[config.mk]
export PLATFORM = ihp-sg13g2
export DESIGN_NAME = comparator_serial_controller
export DESIGN_NICKNAME = d
export VERILOG_FILES = /design/src/rtl/comparator_pkg.sv /design/src/rtl/comparator_serial_controller_slice.sv /design/src/rtl/comparator_serial_controller.sv
export SDC_FILE = /design/constraint.sdc
export NUM_CORES = 1
export LEC_CHECK = 0
export BUFFER_PORTS_ARGS = -buffer_cell sg13g2_buf_2
export CAP_MARGIN = 20
export CORE_MARGIN = 18
export CORE_UTILIZATION = 55
export DETAILED_ROUTE_END_ITERATION = 6
export PLACE_DENSITY = 0.8
export SETUP_SLACK_MARGIN = 0.15
export SLEW_MARGIN = 10
export SYNTH_ARGS = -nofsm -noshare
export SYNTH_HDL_FRONTEND = slang
export SYNTH_HIERARCHICAL = 1
export SYNTH_SLANG_ARGS = --single-unit
[constraint.sdc]
create_clock -name Clock_In -period 2.1 [get_ports Clock_In]
set_input_delay 0.42 -clock Clock_In [delete_from_list [all_inputs] [get_ports Clock_In]]
set_output_delay 0.42 -clock Clock_In [all_outputs]
set_load 0.01 [all_outputs]
[src/rtl/comparator_pkg.sv]
// Shared types and result encodings for the
// serial magnitude comparator controller.
package comparator_pkg;

  typedef enum logic [1:0] {
    IDLE    = 2'd0,
    COMPARE = 2'd1,
    DONE    = 2'd2
  } state_t;

  localparam logic [2:0] RES_LT = 3'b100;
  localparam logic [2:0] RES_EQ = 3'b010;
  localparam logic [2:0] RES_GT = 3'b001;

endpackage

[src/rtl/comparator_serial_controller_slice.sv]
// Combinational 2-bit unsigned magnitude compare slice.
// Outputs are forced low while Reset_In is high.
module Comparator_2_Bit (
  input  logic       Reset_In,
  input  logic [1:0] A_In,
  input  logic [1:0] B_In,
  output logic       A_Less_Than_B_Out,
  output logic       A_Equal_To_B_Out,
  output logic       A_Greater_Than_B_Out
);

  always_comb begin
    A_Less_Than_B_Out    = 1'b0;
    A_Equal_To_B_Out     = 1'b0;
    A_Greater_Than_B_Out = 1'b0;
    if (!Reset_In) begin
      A_Less_Than_B_Out    = (A_In < B_In);
      A_Equal_To_B_Out     = (A_In == B_In);
      A_Greater_Than_B_Out = (A_In > B_In);
    end
  end

endmodule

[src/rtl/comparator_serial_controller.sv]
// Serial MSB-first magnitude comparator: walks 2-bit slices
// through one shared slice and stops on the first difference.
module comparator_serial_controller
  import comparator_pkg::*;
#(
  parameter int DATA_WIDTH = 8
) (
  input  logic                  Clock_In,
  input  logic                  Reset_In,
  input  logic                  Start_In,
  input  logic [DATA_WIDTH-1:0] Data_A_In,
  input  logic [DATA_WIDTH-1:0] Data_B_In,
  output logic                  Busy_Out,
  output logic                  Done_Out,
  output logic                  A_Less_Than_B_Out,
  output logic                  A_Equal_To_B_Out,
  output logic                  A_Greater_Than_B_Out,
  output logic [$clog2(DATA_WIDTH/2):0] Compare_Count_Out
);

  localparam int NUM_SLICES = DATA_WIDTH / 2;
  localparam int CNT_WIDTH  = $clog2(NUM_SLICES) + 1;
  localparam int IDX_W =
    (NUM_SLICES > 1) ? $clog2(NUM_SLICES) : 1;

  generate
    if ((DATA_WIDTH % 2) != 0 || DATA_WIDTH < 2) begin : g_bad
      $error("DATA_WIDTH must be even and >= 2");
    end
  endgenerate

  state_t                r_state;
  logic [DATA_WIDTH-1:0] r_a;
  logic [DATA_WIDTH-1:0] r_b;
  logic [IDX_W-1:0]      r_idx;
  logic [CNT_WIDTH-1:0]  r_cnt;
  logic [2:0]            r_res;
  logic                  r_busy;
  logic                  r_done;

  logic [DATA_WIDTH-1:0] w_a_sh;
  logic [DATA_WIDTH-1:0] w_b_sh;
  logic [1:0]            w_a_slice;
  logic [1:0]            w_b_slice;
  logic                  w_lt;
  logic                  w_eq;
  logic                  w_gt;

  assign w_a_sh    = r_a >> {r_idx, 1'b0};
  assign w_b_sh    = r_b >> {r_idx, 1'b0};
  assign w_a_slice = w_a_sh[1:0];
  assign w_b_slice = w_b_sh[1:0];

  Comparator_2_Bit u_slice (
    .Reset_In             (Reset_In),
    .A_In                 (w_a_slice),
    .B_In                 (w_b_slice),
    .A_Less_Than_B_Out    (w_lt),
    .A_Equal_To_B_Out     (w_eq),
    .A_Greater_Than_B_Out (w_gt)
  );

  always_ff @(posedge Clock_In) begin
    if (Reset_In) begin
      r_state <= IDLE;
      r_a     <= '0;
      r_b     <= '0;
      r_idx   <= '0;
      r_cnt   <= '0;
      r_res   <= '0;
      r_busy  <= 1'b0;
      r_done  <= 1'b0;
    end else begin
      r_done <= 1'b0;
      unique case (r_state)
        IDLE, DONE: begin
          if (Start_In) begin
            r_a     <= Data_A_In;
            r_b     <= Data_B_In;
            r_idx   <= IDX_W'(NUM_SLICES - 1);
            r_cnt   <= '0;
            r_res   <= '0;
            r_busy  <= 1'b1;
            r_state <= COMPARE;
          end else begin
            r_state <= IDLE;
          end
        end
        COMPARE: begin
          r_cnt <= r_cnt + CNT_WIDTH'(1);
          if (!w_eq) begin
            r_res   <= w_lt ? RES_LT : (w_gt ? RES_GT : 3'b000);
            r_busy  <= 1'b0;
            r_done  <= 1'b1;
            r_state <= DONE;
          end else if (r_idx == '0) begin
            r_res   <= RES_EQ;
            r_busy  <= 1'b0;
            r_done  <= 1'b1;
            r_state <= DONE;
          end else begin
            r_idx <= r_idx - IDX_W'(1);
          end
        end
        default: begin
          r_busy  <= 1'b0;
          r_state <= IDLE;
        end
      endcase
    end
  end

  assign Busy_Out             = r_busy;
  assign Done_Out             = r_done;
  assign A_Less_Than_B_Out    = r_res[2];
  assign A_Equal_To_B_Out     = r_res[1];
  assign A_Greater_Than_B_Out = r_res[0];
  assign Compare_Count_Out    = r_cnt;

endmodule

---- Word-level counts from Yosys, hierarchy flattened ----
Cells that the tools add are included.
word-level totals
  register bits after elaboration ......... 28
  input port bits ......................... 19
  logic and storage cells ................. 56
  output and inout bits ................... 8
cells by class
  bitwise logic cells ..................... 1
  order comparisons ....................... 2
  reduce and logical (&&, ||, !) cells .... 10
  shift operators ......................... 2
  add/sub/neg operators ................... 2
  muxes and demuxes ....................... 24
  equal/unequal tests ..................... 7
operators with widths
  kind                   count
  $shr A8 B3 Y2          2
  $mux W3                4
  $pmux W3 S2            2
  $mux W1                10
  $mux W2                5
  $pmux W2 S2            2
  $ne A2 B2 Y1 const B   3
  $reduce_and A2 Y1      3
  $logic_not A2 Y1       2
  $reduce_and A4 Y1      1
  $reduce_or A2 Y1       2
  $add A3 B1 Y3 const B  1
  $ne A3 B3 Y1 const B   1
  $reduce_and A3 Y1      1
  $eq A2 B1 Y1 const B   1
  $eq A2 B2 Y1           1
  $eq A2 B2 Y1 const B   1
  $gt A2 B2 Y1           1
  $lt A2 B2 Y1           1
  $pmux W1 S2            1
  $reduce_bool A2 Y1     1
  $sub A2 B1 Y2 const B  1
  $not A1 Y1             1

---- Depth between registers and ports, before layout ----
  word-level depth ........................ 7
  gate-level depth with buffers ........... 8

---- Modules after synthesis ----
The synthesis kept the hierarchy.
modules (own cells, without submodules)
  module                        area an instance (um^2)  times used  cells each
  comparator_serial_controller  2492.9                   1           136
  Comparator_2_Bit              112.5                    1           12

---- Least setup slack after synthesis ----
Ideal clock, no wire load.
  kind .................................... register -> register
  from .................................... register r_idx[0]
  to ...................................... register r_busy, in the netlist Busy_Out
  setup slack ............................. 0.638 ns
  library setup time ...................... 0.138 ns
  buffers on the path ..................... 1
  arrival time ............................ 1.323 ns
  stages on the path, launching flop included .. 8
  clock period less this slack ............ 1.462 ns
  path through ............................ dfrbpq_1 > buf_16 > mux4_1 > nor2b_2 > nor4_1 > o21ai_1 > or2_1 > a221oi_1
between the ends
  cells in the longest elaborated chain, start to end .. 5
  elaborated cells between the ends (all ways) .. 9
RTL lines
  what                                              line                                      source
  start, declared                                   comparator_serial_controller.sv:35        logic [IDX_W-1:0] r_idx;
  start signal, assigned                            comparator_serial_controller.sv:80        r_idx <= IDX_W'(NUM_SLICES - 1);
  start signal, assigned                            comparator_serial_controller.sv:102       r_idx <= r_idx - IDX_W'(1);
  $shr A8 B3 Y2 *                                   comparator_serial_controller.sv:49        assign w_a_sh = r_a >> {r_idx, 1'b0};
  via w_a_sh[0]                                     comparator_serial_controller.sv:41        logic [DATA_WIDTH-1:0] w_a_sh;
  $eq A2 B2 Y1 *                                    comparator_serial_controller_slice.sv:18  A_Equal_To_B_Out = (A_In == B_In);
  $mux W1 *                                         comparator_serial_controller_slice.sv:16  if (!Reset_In) begin
  via w_eq                                          comparator_serial_controller.sv:46        logic w_eq;
  $mux W1 or $ne A3 B3 Y1 (tied branches)           --
  $pmux W1 S2 or $reduce_and A2 Y1 (tied branches)  --
  end signal, assigned                              comparator_serial_controller.sv:83        r_busy <= 1'b1;
  end signal, assigned                              comparator_serial_controller.sv:93        r_busy <= 1'b0;
  end signal, assigned                              comparator_serial_controller.sv:98        r_busy <= 1'b0;
  end, declared                                     comparator_serial_controller.sv:38        logic r_busy;
Mark *: on every way through the listed nets, which the timed path passes. The rest lies on a longest branch.
A chain may end at the register's enable or synchronous reset.

---- Final worst setup path ----
Same ends and word-level chain as after synthesis.

==> qor.yml <==
run_status:
  run_status: "completed"
synthesis:
  synth.lib_cells_used.distinct: 27
  syn_area_mm2: 0.00261
  sequential_to_total_area_share_from_yosys_stat_pct: 52.6
  yosysWarnings: 4
  register_bit_total_from_synthesis: 28
  synth_area_per_cell_um2: 17.6
  number_of_instances_in_the_synthesized_netlist: 148
  postSynth.topFlopCell: "sg13g2_dfrbpq_1"
global_routing:
  grt_antenna_before_repair: 0
  pin_count_of_the_biggest_net_entering_global_routing: 9
  track_usage_pct: 5.86
  grt_pass1_vias: 1157
  grt_pass1_wl_mm: 7.03
  gr-total-overflow: 0
critical_path:
  setup.worst_path.end_class: "flop"
  reg2reg_depth: 8
  r2r_start: "r_idx[0]"
  timing.critical_path.arrival_ps: 1720
  worst-endpoint-required_ps: 2170
  timing.critical_path.from_type: "flop"
  r2r_slack_ps: 440
  regToRegEndpoint: "Busy_Out"
  critical_path.max_fanout: 6
  critPathKind: "reg2reg"
clock_tree:
  clk_transition_reported_paths_ps: 70
  hold_buffers: 0
  clock_tree_from_tritoncts: "done"
  clock_tree.root_cell: "sg13g2_buf_2"
  clk-insertion-delay-late_ps: 210
  cts_made_buffers: 5
  ctsResizeCount: 0
  htreeDepth: 2
  cts.sink_count: 28
  max-clock-path-buffers: 2
  post-cts-setup-buffers: 0
worst_hold_path:
  worstHoldStart: "r_b[7]"
  hp-class: "reg2reg"
  worstHoldPathCells: 2
  hold_end: "r_b[7]"
timing:
  totalNegativeSetupSlack_ps: 0
  worst_hold_slack_after_final_layout_ps: 307
  max_clock_freq_mhz: 603
  setup_viol: 0
  rsz0062_at_grt: "no"
  max_transition_margin_pct: 91.9
  pins_over_their_fanout_limit: 0
  finalWorstPathRequiredPeriod_ps: 1660
  tightestPinTransition_ps: 202
  post-route-period-util_pct: 79.0
  worst_setup_slack_after_layout_ps: 441
  clock-skew-final_ps: 4.43
  finalHoldViolations: 0
  slew_violations: 0
route:
  wire_per_inst_um: 20.6
  route.detailed.vias_per_inst: 5.51
  drt_drc_violations_left: 0
  detailedRoute.firstPassIterationCount: 4
  drt_first_iter_violations: 54
  number_of_nets_still_failing_antenna_checks_after_routing: 0
  final_routed_wirelength_mm: 4.28
  via_count: 1147
floorplan:
  initial_utilization_pct: 59.5
  die-area_mm2: 0.0110
  die_h_um: 105
  standard_cell_rows: 17
  tapCellCount: 0
  io-pin-count: 27
  die_width_um: 105
  core-area_mm2: 0.00438
finish:
  post_route_cells_drive_above_1_share_pct: 17.3
  post-route-cell-area_mm2: 0.00301
  areaGrowthSynthToFinish_pct: 15.6
  layout.nets: 229
  final_core_utilization_pct: 68.8
  antennaDiodeCount: 0
  nFillCells: 208
run:
  max_cap_viol_count: 0
pwr:
  power_density_mw_per_mm2: 339
  peakVddDrop_v: 0.00755
  total_leakage_power_nw: 99.7
place:
  place_ws_ps: 488
  place.gp.congestion: 0.472
  portBuffers: 26
  placed_area_mm2: 0.00297
  dp.final_hpwl_mm: 3.46
## per-stage QoR
stage,total power [mW],instances
after floorplan,0.865,175
after global placement,0.883,203
after detailed placement,0.889,203
after CTS,1.03,208
after global routing,1.06,208
final,1.02,208
## registers in the layout, summed over array words and instances, names as in the netlist
register / count
r_a: 8
r_b: 8
Compare_Count_Out: 3
r_res: 3
r_idx: 2
r_state: 2
Busy_Out: 1
Done_Out: 1
## layout make-up
class                   count  area (um2)  area share (%)
multi-input cells         101        1030            34.1
inverters                   9        49.0            1.63
clock buffers               5        45.4            1.51
flip-flops and latches     28        1370            45.5
tie cells                  28         203            6.75
repair buffers             37         316            10.5
## worst max-delay path by stage
stage / start / end / slack (ps) / cells after the start
after floorplan: r_idx[0] / Busy_Out / 640 / 7
after detailed placement: r_idx[0] / Busy_Out / 490 / 8
after CTS: r_idx[0] / Busy_Out / 450 / 8
after global placement: r_idx[0] / Busy_Out / 550 / 8
final: r_idx[0] / Busy_Out / 440 / 8
after global routing: r_idx[0] / Busy_Out / 270 / 8
## layout by cell type, fill, tap and decap left out, types with 2 or more instances in the layout
cell             instances
sg13g2_a21o_1            2
sg13g2_a21oi_1          19
sg13g2_a221oi_1          3
sg13g2_buf_1            11
sg13g2_buf_2            31
sg13g2_dfrbpq_1         28
sg13g2_inv_1             9
sg13g2_mux4_1            4
sg13g2_nand2_1          34
sg13g2_nand2b_1          4
sg13g2_nand3_1           2
sg13g2_nor2_1            8
sg13g2_nor2b_2           4
sg13g2_nor3_1            5
sg13g2_nor4_1            3
sg13g2_o21ai_1           4
sg13g2_tiehi            28
## kinds of logic after synthesis
kind of cell	count (synthesis)	synth area share, %
xor gates and xnor gates	2	1.11
buffers and inverters	18	7.66
and+or+nand+nor	65	20.7
other	1	0.279
AOI/OAI and AO/OA	29	11.1
DFF	28	52.6
muxes	5	6.55
## report_power, final
| part | internal, mW | total, mW | switching, mW |
|---|---|---|---|
| Combinational | 0.0539 | 0.113 | 0.0592 |
| Sequential | 0.748 | 0.762 | 0.0143 |
| Clock | 0.0479 | 0.147 | 0.0987 |
| Total | 0.850 | 1.02 | 0.172 |
## layer usage
metal	up-vias	wire, um	GRT usage [%]
Metal2	501	2330	15.4
Metal4	2	171	0.223
Metal1	614	-	-
Metal3	30	1770	8.68
Metal5	-	7	0
## cell usage after synthesis (3+ instances only)
| library cell | count | area [um2] |
|---|---|---|
| sg13g2_nand2_1 | 34 | 247 |
| sg13g2_dfrbpq_1 | 28 | 1370 |
| sg13g2_a21oi_1 | 19 | 172 |
| sg13g2_inv_1 | 9 | 49.0 |
| sg13g2_nor2_1 | 8 | 58.1 |
| sg13g2_buf_2 | 5 | 45.4 |
| sg13g2_nor3_1 | 5 | 45.4 |
| sg13g2_mux4_1 | 4 | 152 |
| sg13g2_nand2b_1 | 4 | 36.3 |
| sg13g2_nor2b_2 | 4 | 50.8 |
| sg13g2_o21ai_1 | 4 | 36.3 |
| sg13g2_a221oi_1 | 3 | 43.5 |
| sg13g2_nor4_1 | 3 | 32.7 |
## worst max-delay path, stage by stage, from the launching register on
cell and delay [ps]:
sg13g2_dfrbpq_1 250, sg13g2_buf_1 190, sg13g2_mux4_1 290, sg13g2_nor2b_2 110
sg13g2_nor4_1 150, sg13g2_buf_1 160, sg13g2_o21ai_1 120, sg13g2_or2_1 130
sg13g2_a221oi_1 120
No activity file was read; power rests on OpenSTA's default activity.
